## src/rtl/layer_scheduler.sv

```systemverilog
// Per-pixel layer scan: tests each layer slot for coverage in turn, asks the ACU for an
// address for each covered layer, and emits one fetch per covered layer in slot order.
module layer_scheduler #(
    parameter int NUM_LAYERS  = 8,
    parameter int ACU_TIMEOUT = 64
) (
    input  logic                            clk,
    input  logic                            reset,
    input  logic                            pix_valid,
    output logic                            pix_ready,
    input  logic [15:0]                     xPixel,
    input  logic [15:0]                     yPixel,
    output logic [$clog2(NUM_LAYERS)-1:0]   layer_sel,
    input  logic [127:0]                    layerRegisters,
    output logic                            acu_start,
    output logic [127:0]                    acu_layerRegisters,
    output logic [15:0]                     acu_xPixel,
    output logic [15:0]                     acu_yPixel,
    input  logic                            acu_rdy,
    input  logic [26:0]                     acu_ramAddressOffsetBytes,
    output logic                            fetch_valid,
    input  logic                            fetch_ready,
    output logic [$clog2(NUM_LAYERS)-1:0]   fetch_layer,
    output logic [26:0]                     fetch_addr,
    output logic                            fetch_isSprite,
    output logic                            pix_done,
    output logic [$clog2(NUM_LAYERS):0]     hit_count,
    output logic                            acu_timeout_err
);
    localparam int LW = $clog2(NUM_LAYERS);
    localparam int TW = $clog2(ACU_TIMEOUT + 1);

    typedef enum logic [2:0] {S_IDLE, S_READ, S_ISSUE, S_WAIT, S_EMIT, S_DONE} state_t;

    state_t        state, state_next;
    logic          advance, covered, last, timed_out;
    logic [15:0]   x_lat, y_lat;
    logic [TW-1:0] timer;

    // Coverage test on the slot currently addressed; sums are widened so nothing wraps
    logic [15:0] width, height, xpos, ypos;
    logic [3:0]  num_chars;
    logic [19:0] font_span, span_x;
    logic [20:0] x_end;
    logic [16:0] y_end;

    assign width     = layerRegisters[31:16];
    assign height    = layerRegisters[47:32];
    assign xpos      = layerRegisters[63:48];
    assign ypos      = layerRegisters[79:64];
    assign num_chars = layerRegisters[99:96];
    assign font_span = {4'd0, width} * {16'd0, num_chars};
    assign span_x    = layerRegisters[1] ? {4'd0, width} : font_span;
    assign x_end     = {5'd0, xpos} + {1'b0, span_x};
    assign y_end     = {1'b0, ypos} + {1'b0, height};

    assign covered = layerRegisters[0] && (span_x != 20'd0) && (height != 16'd0) &&
                     (x_lat >= xpos) && ({5'd0, x_lat} < x_end) &&
                     (y_lat >= ypos) && ({1'b0, y_lat} < y_end);

    assign last        = (layer_sel == LW'(NUM_LAYERS - 1));
    assign timed_out   = (timer == TW'(ACU_TIMEOUT - 1));
    assign fetch_layer = layer_sel;

    always_ff @(posedge clk or posedge reset) begin
        if (reset) state <= S_IDLE;
        else       state <= state_next;
    end

    always_comb begin
        state_next  = state;
        advance     = 1'b0;
        pix_ready   = 1'b0;
        acu_start   = 1'b0;
        fetch_valid = 1'b0;
        pix_done    = 1'b0;
        case (state)
            S_IDLE: begin
                pix_ready = 1'b1;
                if (pix_valid) state_next = S_READ;
            end
            S_READ: begin
                if (covered) state_next = S_ISSUE;
                else         advance    = 1'b1;
            end
            S_ISSUE: begin
                acu_start  = 1'b1;
                state_next = S_WAIT;
            end
            S_WAIT: begin
                if (acu_rdy)        state_next = S_EMIT;
                else if (timed_out) advance    = 1'b1;
            end
            S_EMIT: begin
                fetch_valid = 1'b1;
                if (fetch_ready) advance = 1'b1;
            end
            S_DONE: begin
                pix_done   = 1'b1;
                state_next = S_IDLE;
            end
            default: state_next = S_IDLE;
        endcase
        if (advance) state_next = last ? S_DONE : S_READ;
    end

    always_ff @(posedge clk or posedge reset) begin
        if (reset) begin
            x_lat              <= '0;
            y_lat              <= '0;
            layer_sel          <= '0;
            hit_count          <= '0;
            timer              <= '0;
            acu_layerRegisters <= '0;
            acu_xPixel         <= '0;
            acu_yPixel         <= '0;
            fetch_addr         <= '0;
            fetch_isSprite     <= 1'b0;
            acu_timeout_err    <= 1'b0;
        end else begin
            if (state == S_IDLE && pix_valid) begin
                x_lat     <= xPixel;
                y_lat     <= yPixel;
                hit_count <= '0;
                layer_sel <= '0;
            end
            // ACU command is captured on the way into ISSUE and held until the next covered slot
            if (state == S_READ && covered) begin
                acu_layerRegisters <= layerRegisters;
                acu_xPixel         <= x_lat;
                acu_yPixel         <= y_lat;
            end
            if (state == S_ISSUE)     timer <= '0;
            else if (state == S_WAIT) timer <= timer + TW'(1);
            if (state == S_WAIT && acu_rdy) begin
                fetch_addr     <= acu_ramAddressOffsetBytes;
                fetch_isSprite <= acu_layerRegisters[1];
            end
            if (state == S_WAIT && !acu_rdy && timed_out) acu_timeout_err <= 1'b1;
            if (state == S_EMIT && fetch_ready) hit_count <= hit_count + (LW+1)'(1);
            if (advance && !last) layer_sel <= layer_sel + LW'(1);
        end
    end
endmodule

```

## config.mk

```make
export PLATFORM = ihp-sg13g2
export DESIGN_NAME = layer_scheduler
export DESIGN_NICKNAME = d
export VERILOG_FILES = /design/src/rtl/layer_scheduler.sv
export SDC_FILE = /design/constraint.sdc
export NUM_CORES = 1
export LEC_CHECK = 0
export BUFFER_PORTS_ARGS = -buffer_cell sg13g2_buf_2
export CAP_MARGIN = 20
export CORE_ASPECT_RATIO = 1.4
export CORE_MARGIN = 30
export CORE_UTILIZATION = 30
export DETAILED_ROUTE_END_ITERATION = 6
export GPL_TIMING_DRIVEN = 0
export HOLD_SLACK_MARGIN = 0.15
export PLACE_DENSITY_LB_ADDON = 0.25
export SLEW_MARGIN = 40
export SYNTH_ARGS = -nofsm -noshare
export SYNTH_HDL_FRONTEND = slang
export SYNTH_SLANG_ARGS = --single-unit
```

## constraint.sdc

```tcl
create_clock -name clk -period 5.4 [get_ports clk]
set_input_delay 0.27 -clock clk [delete_from_list [all_inputs] [get_ports clk]]
set_output_delay 0.27 -clock clk [all_outputs]
set_load 0.005 [all_outputs]
```

==> results.txt, run 1 <==
Outcome = complete, no violations
Wire length per cell = 37.7 um
Non-Filler Cell Area, Final = 34900 um^2
Metal4 WL = 1970 um
Final WL = 86000 um
First-pass GRT wire length = 120000 um
Worst Reg-to-Reg Cells = 26
Share of the synthesized area in the top cell type = 42.6%
Hold Vio Cnt, Final = 0
Placed cells = 2119
MaxCap Viol Count = 0
TNS Setup = 0 ps
Drt initial violations = 713
Layout Nets = 2470
Mapped Avg Cell Area = 16.3 um^2
Final min period = 4960 ps
Register area = 11700 um^2
Die width = 315 um
Hold Path Sink = acu_layerRegisters[4]$_DFFE_PP0P_
Max Fclk = 202 MHz
Slew Viols, Final = 0
Sequential share of the synthesized area = 42.6%
Kind of critical path = input pin to flop
Worst Setup Start Kind = input pin
CP Capture Type = flop
Largest net degree at the start of global routing = 9
Congestion Overflow GR = 0
Leakage = 3730 nW
Worst Path Required = 5550 ps
Synth cell types = 35
Worst hold path startpoint = layerRegisters[4]
Crit-path max FO = 8
#FFs+latches synth = 238
Setup WS post-layout = 438 ps
IO buf count = 336
Worst path slowest cell = buf_1
Max-fanout violation count = 0
1st-pass router iterations = 5
Synth cell count leaders = dfrbpq_1, mux2_1, nand2_1, o21ai_1, buf_1
Overall via count from detail_route = 14200
R2r setup slk = 1600 ps
PwrDens = 233 nW/um^2
CP arrival = 5120 ps
Metal2 Wirelength = 42000 um
Ys Warns = 1
Reg2reg start = y_lat[1]$_DFFE_PP0P_
Cells after synthesis = 1677
Fill cells = 5621
Routed Antenna Nets = 0
Clock slew at reported path FFs = 20 ps
Area occupied by multi-input gates = 13100 um^2
HPWL after detailed placement = 70400 um
Root Buffer = buf_16
Num rows = 94
DRC errors left = 0
Core area = 90600 um^2
Number of CTS-inserted buffers = 39
Layout cell share with drive strength beyond 1 = 19.9%
Layout Skew = 16.4 ps
GRT Util Overall = 8.31%
Synth area leaders = dfrbpq_1, mux2_1, o21ai_1
Htree depth = 3
Number of I/O pins = 395
Count leader, synth = dfrbpq_1
Worst slew pin tran = 462 ps
Die height = 417 um
Syn Nets = 1869
Top FF cell, synth = dfrbpq_1
Critical Path Max Stage Delay = 210 ps
RSZ-0062 raised after global routing = false
Later-pin clock latency in the skew report = 280 ps
Peak supply drop = 3.96 mV
Hold path cells = 2
Ant. Diodes = 0
Final Cycle Share = 91.9%
Post-Layout Cell Count = 2279
Top layer in use = Metal4
Well-Tap Cells = 0
CTS Buffer Depth = 3
Dominant cell type by area after synthesis = dfrbpq_1
Synth Cell Area = 27300 um^2
Gpl congestion = 0.594
Endpoint of the worst-slack reg-to-reg timing path = acu_yPixel[11]$_DFFE_PP0P_
Initial Utilization = 30.2%
Hold Crit Class = input pin to flop
Die area = 131000 um^2
Number of global-route vias before repair = 14500
Routed wl Metal3 = 42000 um
Via density = 6.21
CTS Sinks = 238
Post-layout util = 38.6%
Worst slack, placed = -195 ps
Slew headroom = 81.6%
Initial antenna violation count = 0
Area Growth Syn to Fin = 27.8%
Final setup viols = 0
Cell Area, Placed = 31200 um^2
CTS tree = built
[what timing repair did]
action / in CTS / in global routing
setup buffers: 0 / 2
resized for setup: 0 / 8
hold endpoints to repair: 99 / 17
hold buffers: 99 / 17
setup endpoints to repair: 0 / 87
[worst max-delay path: cells and delay by family]
family | cells | cell delay [ps]
muxes | 1 | 190
buffers and inverters | 19 | 2430
xor gates and xnor gates | 3 | 390
and+or+nand+nor | 12 | 1280
AOI/OAI and AO/OA | 4 | 520
[cells by family (layout without fill, tap and decap cells)]
logic type	Yosys count	count (layout)	share of synthesized area (%)
compound gates	332	332	12.5
xor+xnor	102	102	5.42
flops	238	238	42.6
simple gates	551	551	17.7
buf+inv	268	870	9.32
mux	186	186	12.4
[cell usage in the layout, fill, tap and decap left out, drive strengths merged]
cell / n
a22oi: 35
or3: 13
nand3b: 9
or4: 4
a221oi: 41
or2: 24
and4: 6
nor2: 82
nor2b: 19
nand4: 24
inv: 74
mux2: 185
mux4: 1
nand2b: 35
buf: 680
a21o: 28
a21oi: 69
dlygate4sd3: 116
nor4: 17
dfrbpq: 238
and2: 32
nand3: 51
nand2: 171
o21ai: 159
and3: 15
nor3: 49
xor2: 24
xnor2: 78
[power breakdown]
part	switching (mW)	total, mW	internal [mW]
Sequential	0.276	3.81	3.54
Clock	0.592	1.70	1.11
Combinational	1.32	2.63	1.31
[through the flow]
stage / hold slack (ps) / total power, mW
2_1_floorplan: 270 / 5.28
6_report: 214 / 8.15
5_1_grt: 154 / 8.57
3_3_place_gp: 272 / 6.38
4_1_cts: 150 / 8.18
3_5_place_dp: 275 / 6.41
[sequential cells by signal, indices dropped and copies added, names as in the netlist]
| name | flops |
|---|---|
| y_lat | 16 |
| acu_layerRegisters | 128 |
| fetch_addr | 27 |
| timer | 7 |
| fetch_layer | 3 |
| acu_timeout_err | 1 |
| acu_xPixel | 16 |
| x_lat | 16 |
| state | 3 |
| hit_count | 4 |
| fetch_isSprite | 1 |
| acu_yPixel | 16 |
[layer usage]
layer	track usage [%]	up-vias
Metal5	0	-
Metal4	0.227	0
Metal3	14.4	277
Metal2	19.1	6728
Metal1	-	7155
[area by class of cell]
cell class	count	area share [%]
Clock buffer	41	5.32
Timing Repair Buffer	560	16.4
Buffer	195	6.16
Sequential cell	238	33.4
Multi-Input combinational cell	1171	37.6
Clock inverter	1	0.0208
Inverter	73	1.14
[worst max path at each step]
stage | from | endpoint | slack, ps | cells past startpoint
2_1_floorplan | reset | acu_layerRegisters[0]$_DFFE_PP0P_ | 900 | 1
3_3_place_gp | reset | acu_layerRegisters[14]$_DFFE_PP0P_ | -1270 | 2
3_5_place_dp | layerRegisters[98] | acu_layerRegisters[90]$_DFFE_PP0P_ | -200 | 38
4_1_cts | layerRegisters[98] | acu_layerRegisters[90]$_DFFE_PP0P_ | 110 | 38
5_1_grt | layerRegisters[99] | acu_layerRegisters[48]$_DFFE_PP0P_ | 30 | 37
6_report | layerRegisters[99] | acu_layerRegisters[92]$_DFFE_PP0P_ | 440 | 39
Power figures use the tool's default switching activity.
==> run 2, diff against run 1 <==
--- a/config.mk
+++ b/config.mk
@@ -5,8 +5,8 @@
 export SDC_FILE = /design/constraint.sdc
 export NUM_CORES = 1
 export LEC_CHECK = 0
-export BUFFER_PORTS_ARGS = -buffer_cell sg13g2_buf_2
-export CAP_MARGIN = 20
+export BUFFER_PORTS_ARGS = -buffer_cell sg13g2_buf_1
+export CAP_MARGIN = 15
 export CORE_ASPECT_RATIO = 1.4
 export CORE_MARGIN = 30
 export CORE_UTILIZATION = 30
==> results.txt, run 2 (synthesized netlist as in run 1, its figures left out) <==
Final Cycle Share = 92.6% (+0.69 points)
DRC errors left = 0 (unchanged)
Crit-path max FO = 8 (unchanged)
Area Growth Syn to Fin = 25.2%
RSZ-0062 raised after global routing = false
Slew headroom = 78.7% (-2.9 points)
Root Buffer = buf_16
PwrDens = 233 nW/um^2 (about the same)
Hold Crit Class = input pin to flop
Largest net degree at the start of global routing = 9 (unchanged)
IO buf count = 336 (unchanged)
GRT Util Overall = 8.32% (+0.012 points)
Final min period = 5000 ps (+37.5 ps)
Worst slack, placed = -223 ps (-27.5 ps)
Number of I/O pins = 395 (unchanged)
Max Fclk = 200 MHz (-0.75%)
Post-Layout Cell Count = 2273 (-0.26%)
Commonest non-fill, non-tap cell in the layout = buf_1
Total power = 7.98 mW (-2.0%)
Initial antenna violation count = 0 (unchanged)
Setup WS post-layout = 401 ps (-37.5 ps)
Well-Tap Cells = 0 (unchanged)
Number of global-route vias before repair = 14400 (-0.73%)
Worst slew pin tran = 535 ps (+73.1 ps)
Fill cells = 5660 (+0.69%)
Logic pwr share = 31.1% (-1.2 points)
Layout Nets = 2464 (-0.24%)
Die height = 417 um (unchanged)
CTS tree = built
Top flop regs = acu_layerRegisters: 128 flops, fetch_addr: 27 flops
Layout Skew = 9.52 ps (-6.90 ps)
Max-fanout violation count = 0 (unchanged)
Most frequent cells in the layout = buf_1, dfrbpq_1, mux2_1
Drt initial violations = 878 (+23%)
Peak supply drop = 2.38 mV (-40%)
Overall via count from detail_route = 14300 (+0.85%)
Reg with most FFs = acu_layerRegisters
Die area = 131000 um^2 (unchanged)
Routed Antenna Nets = 0 (unchanged)
Worst Path Buf+Inv = 19 (unchanged)
Clock slew at reported path FFs = 30 ps (about the same)
Cell Area, Placed = 30500 um^2 (-2.0%)
Int Power = 5.81 mW (-2.4%)
Flop pwr share = 47.6% (+0.8 points)
Worst Setup Start Kind = input pin
Ant. Diodes = 0 (unchanged)
Num rows = 94 (unchanged)
Slew Viols, Final = 0 (unchanged)
Switching Power = 2.17 mW (-0.90%)
Non-Filler Cell Area, Final = 34200 um^2 (-2.0%)
Placed cells = 2118 (-0.047%)
Delay-heaviest family, CP = buffers and inverters
Worst Path Required = 5550 ps (about the same)
Critical Path Max Stage Delay = 210 ps (about the same)
Initial Utilization = 30.2% (unchanged)
Htree depth = 3 (unchanged)
Congestion Overflow GR = 0 (unchanged)
Hold Vio Cnt, Final = 0 (unchanged)
Final setup viols = 0 (unchanged)
Clock group share of total power = 21.3% (+0.4 points)
Kind of critical path = input pin to flop
CP Capture Type = flop
MaxCap Viol Count = 0 (unchanged)
Via density = 6.28 (+1.1%)
Largest register FFs = 128 (unchanged)
CTS Buffer Depth = 3 (unchanged)
Number of CTS-inserted buffers = 39 (unchanged)
Later-pin clock latency in the skew report = 280 ps (about the same)
Worst path slowest cell = mux2_1
Core area = 90600 um^2 (unchanged)
Layout cell share with drive strength beyond 1 = 5.15% (-15 points)
Die width = 315 um (unchanged)
CP arrival = 5150 ps (+30 ps)
Gpl congestion = 0.596 (+0.29%)
First-pass GRT wire length = 120000 um (+0.13%)
Final WL = 86100 um (+0.17%)
Leakage = 3750 nW (+0.55%)
HPWL after detailed placement = 70000 um (-0.55%)
Outcome = complete, no violations
CTS Sinks = 238 (unchanged)
1st-pass router iterations = 4 (-1)
Hold Slack = 215 ps (+1.50 ps)
Wire length per cell = 37.9 um (+0.43%)
Switching Share = 27.2% (+0.30 points)
## run 2: changes by cell type in the layout (fill, tap and decap cells not counted)
cell and delta:
buf_1 +337, buf_2 -337, dlygate4sd3_1 -6
## run 2: power groups by stage
stage,combinational [mW],sequential [mW],clock [mW]
6_report,2.48,3.80,1.70
5_1_grt,2.74,3.87,1.79
2_1_floorplan,1.46,3.82,0
3_5_place_dp,2.43,3.82,0
4_1_cts,2.50,3.80,1.72
3_3_place_gp,2.37,3.85,0
## run 2: final cells by class
class	instances	area, um^2	area share [%]
repair buffers	554	5030	14.7
multi-input cells	1171	13100	38.4
flip-flops and latches	238	11700	34.1
inverters	73	397	1.16
plain buffers	195	2150	6.28
clock buffers	41	1860	5.43
clock inverters	1	7.26	0.0212
## run 2: worst paths after layout
path | to | start | depth (start not counted) | slack (ps)
max | acu_layerRegisters[89]$_DFFE_PP0P_ | layerRegisters[99] | 39 | 400
min | acu_layerRegisters[79]$_DFFE_PP0P_ | layerRegisters[79] | 2 | 220
max reg2reg | acu_xPixel[3]$_DFFE_PP0P_ | y_lat[1]$_DFFE_PP0P_ | 26 | 1540
min reg2reg | acu_layerRegisters[50]$_DFFE_PP0P_ | acu_layerRegisters[50]$_DFFE_PP0P_ | 2 | 280
max in group asynchronous | acu_layerRegisters[124]$_DFFE_PP0P_ | reset | 7 | 3960
min in group asynchronous | x_lat[13]$_DFFE_PP0P_ | reset | 4 | 660
## run 2: per-layer routing
metal   GRT usage (%)  up-vias  routed length [um]
Metal5         0.0785        -                 244
Metal4         0.0519        6                2030
Metal3           14.2      366               41600
Metal2           19.5     6769               42200
Metal1              -     7140                   -
## run 2: per-stage QoR
stage          util (%)  TNS (ps)
3_3_place_gp       32.9   -243940
3_5_place_dp       33.7     -6750
5_1_grt            37.8         0
6_report           37.8         0
2_1_floorplan         -         0
4_1_cts            37.6         0
## run 2: repair_timing
item | 4_1_cts | 5_1_grt
hold buffers | 101 | 9
hold endpoints to repair | 101 | 9
setup buffers | 0 | 3
setup endpoints to repair | 0 | 126
resized for setup | 0 | 7
==> run 3, diff against run 2 <==
--- a/config.mk
+++ b/config.mk
@@ -5,6 +5,7 @@
 export SDC_FILE = /design/constraint.sdc
 export NUM_CORES = 1
 export LEC_CHECK = 0
+export ABC_AREA = 1
 export BUFFER_PORTS_ARGS = -buffer_cell sg13g2_buf_1
 export CAP_MARGIN = 15
 export CORE_ASPECT_RATIO = 1.4
==> results.txt, run 3 <==
Die width = 301 um (-4.4%)
Layout Nets = 2349 (-4.7%)
Number of CTS-inserted buffers = 39 (unchanged)
Leakage = 3330 nW (-11%)
Ant. Diodes = 0 (unchanged)
CTS Buffer Depth = 3 (unchanged)
Overall via count from detail_route = 12100 (-15%)
Worst slew pin tran = 767 ps (+232 ps)
Dominant cell type by area after synthesis = dfrbpq_1
Hold Slack = 189 ps (-26.2 ps)
Count leader, synth = nand2_1
CTS Sinks = 238 (unchanged)
RSZ-0062 raised after global routing = false
Core area = 81100 um^2 (-10%)
Slew headroom = 69.4% (-9.3 points)
Synth area leaders = dfrbpq_1, nand2_1, mux2_1
#FFs+latches synth = 238 (unchanged)
Syn Nets = 1780 (-4.8%)
Largest net degree at the start of global routing = 9 (unchanged)
CTS-repair resized insts = 0 (unchanged)
HPWL after detailed placement = 61800 um (-12%)
Crit-path max FO = 8 (unchanged)
Slew Viols, Final = 0 (unchanged)
Clock slew at reported path FFs = 30 ps (about the same)
Reg with most FFs = acu_layerRegisters
Top flop regs = acu_layerRegisters: 128 flops, fetch_addr: 27 flops
Die height = 398 um (-4.6%)
Ys Warns = 1 (unchanged)
Layout cell share with drive strength beyond 1 = 5.38% (+0.23 points)
DRC errors left = 0 (unchanged)
Mapped Avg Cell Area = 15.4 um^2 (-5.5%)
Initial antenna violation count = 0 (unchanged)
Cells after synthesis = 1588 (-5.3%)
1st-pass router iterations = 4 (unchanged)
Critical Path Max Stage Delay = 570 ps (+360 ps)
CP Capture Type = flop
IO buf count = 380 (+13%)
Final Cycle Share = 83.0% (-9.6 points)
Worst path slowest cell = buf_1
CTS tree = built
Layout Skew = 8.91 ps (-0.612 ps)
Metal4 WL = 846 um (-58%)
CP arrival = 4610 ps (-540 ps)
Max-fanout violation count = 0 (unchanged)
Num rows = 89 (-5.3%)
Peak supply drop = 2.36 mV (-0.57%)
Later-pin clock latency in the skew report = 270 ps (about the same)
Top FF cell, synth = dfrbpq_1
Most frequent cells in the layout = buf_1, nand2_1, dfrbpq_1
Outcome = complete, no violations
Worst Setup Start Kind = input pin
Well-Tap Cells = 0 (unchanged)
PwrDens = 242 nW/um^2 (+3.6%)
Final min period = 4480 ps (-517 ps)
Congestion Overflow GR = 0 (unchanged)
Share of the synthesized area in the top cell type = 47.6% (+5.0 points)
Hold Crit Class = input pin to flop
Largest register FFs = 128 (unchanged)
Routed Antenna Nets = 0 (unchanged)
Kind of critical path = input pin to flop
Initial Utilization = 30.2% (about the same)
MaxCap Viol Count = 0 (unchanged)
GRT Util Overall = 7.91% (-0.41 points)
Final setup viols = 0 (unchanged)
Gpl congestion = 0.596 (about the same)
Synth cell count leaders = nand2_1, dfrbpq_1, inv_1, nor2_1, o21ai_1
Wire length per cell = 34.2 um (-9.8%)
Via density = 5.61 (-11%)
Sequential share of the synthesized area = 47.6% (+5.0 points)
Htree depth = 3 (unchanged)
Number of I/O pins = 395 (unchanged)
Synth cell types = 31 (-11%)
Metal2 Wirelength = 35800 um (-15%)
Fill cells = 5165 (-8.7%)
TNS Setup = 0 ps (unchanged)
Root Buffer = buf_16
Number of global-route vias before repair = 12800 (-11%)
Routed wl Metal3 = 37100 um (-11%)
Commonest non-fill, non-tap cell in the layout = buf_1
Die area = 120000 um^2 (-8.8%)
CP dominant cell by count = nand2_2
First-pass GRT wire length = 105000 um (-13%)
Area Growth Syn to Fin = 25.6%
Final WL = 73800 um (-14%)
Worst Path Required = 5530 ps (-20 ps)
Drt initial violations = 503 (-43%)
Hold Vio Cnt, Final = 0 (unchanged)
Synth Cell Area = 24500 um^2 (-10%)
Max Fclk = 223 MHz (+12%)
-- run 3: cell types whose count changed in the layout (fill, tap and decap cells not counted), moves of 30 or more --
cell,before,now
o21ai_1,159,125
nand2_1,169,317
nor3_1,47,13
nor2_1,82,161
a21oi_1,65,95
inv_1,73,173
dlygate4sd3_1,110,62
mux2_1,185,108
a221oi_1,41,2
buf_1,573,492
-- run 3: path summary, 6_finish.rpt --
kind	start	to	slack [ps]	cells past startpoint
worst max-delay path	layerRegisters[18]	acu_yPixel[15]$_DFFE_PP0P_	920	39
worst min-delay path	xPixel[2]	x_lat[2]$_DFFE_PP0P_	190	3
worst max register to register	y_lat[0]$_DFFE_PP0P_	acu_yPixel[15]$_DFFE_PP0P_	1710	30
worst min register to register	acu_xPixel[9]$_DFFE_PP0P_	acu_xPixel[9]$_DFFE_PP0P_	280	2
max in group asynchronous	reset	acu_xPixel[9]$_DFFE_PP0P_	3860	7
min in group asynchronous	reset	acu_layerRegisters[16]$_DFFE_PP0P_	590	3
-- run 3: cells by family after synthesis --
| kind of cell | synth area share (%) |
|---|---|
| AO/OA/AOI/OAI | 9.72 |
| XOR/XNOR | 5.34 |
| buffers and inverters | 7.83 |
| flip-flops | 47.6 |
| multiplexers | 8.01 |
| AND/OR/NAND/NOR | 21.5 |
-- run 3: layer usage --
metal   up-vias  share of wire, %  GRT usage [%]
Metal2     5491                49           17.9
Metal3      138                50           14.1
Metal4        0               1.1              0
Metal1     6478                 -              -
Metal5        -                 0              0
-- run 3: metrics by stage --
step	setup WS [ps]	std cells	util [%]	instance area, um^2	total power [mW]
floorplan	897	1588	-	24500	4.87
global placement	-952	1968	33.6	27200	5.75
detailed placement	556	2054	34.4	27900	5.77
CTS	841	2157	37.9	30700	7.51
global route	368	2158	37.9	30700	7.83
finish	917	2158	37.9	30700	7.43
-- run 3: where the power goes --
| part | switching, mW | internal [mW] |
|---|---|---|
| Clock | 0.577 | 1.11 |
| Sequential | 0.276 | 3.47 |
| Combinational | 1.10 | 0.894 |
-- run 3: worst max-delay path: cells and delay by family --
| kind | cells | cell delay, ps |
|---|---|---|
| and+or+nand+nor | 26 | 1970 |
| buffers and inverters | 8 | 1550 |
| xor gates and xnor gates | 3 | 530 |
| AOI/OAI and AO/OA | 2 | 300 |
-- run 3: final cells by class --
| type | count | area (um^2) | area share [%] |
|---|---|---|---|
| clock buffers | 41 | 1860 | 6.05 |
| repair buffers | 528 | 4390 | 14.3 |
| inverters | 174 | 949 | 3.09 |
| plain buffers | 63 | 967 | 3.15 |
| clock inverters | 1 | 7.26 | 0.0236 |
| flip-flops and latches | 238 | 11700 | 37.9 |
| multi-input cells | 1113 | 10900 | 35.5 |
-- run 3: what timing repair did --
action,CTS,global route
endpoints found under the hold margin,61,1
hold buffers,61,1
setup buffers,0,0
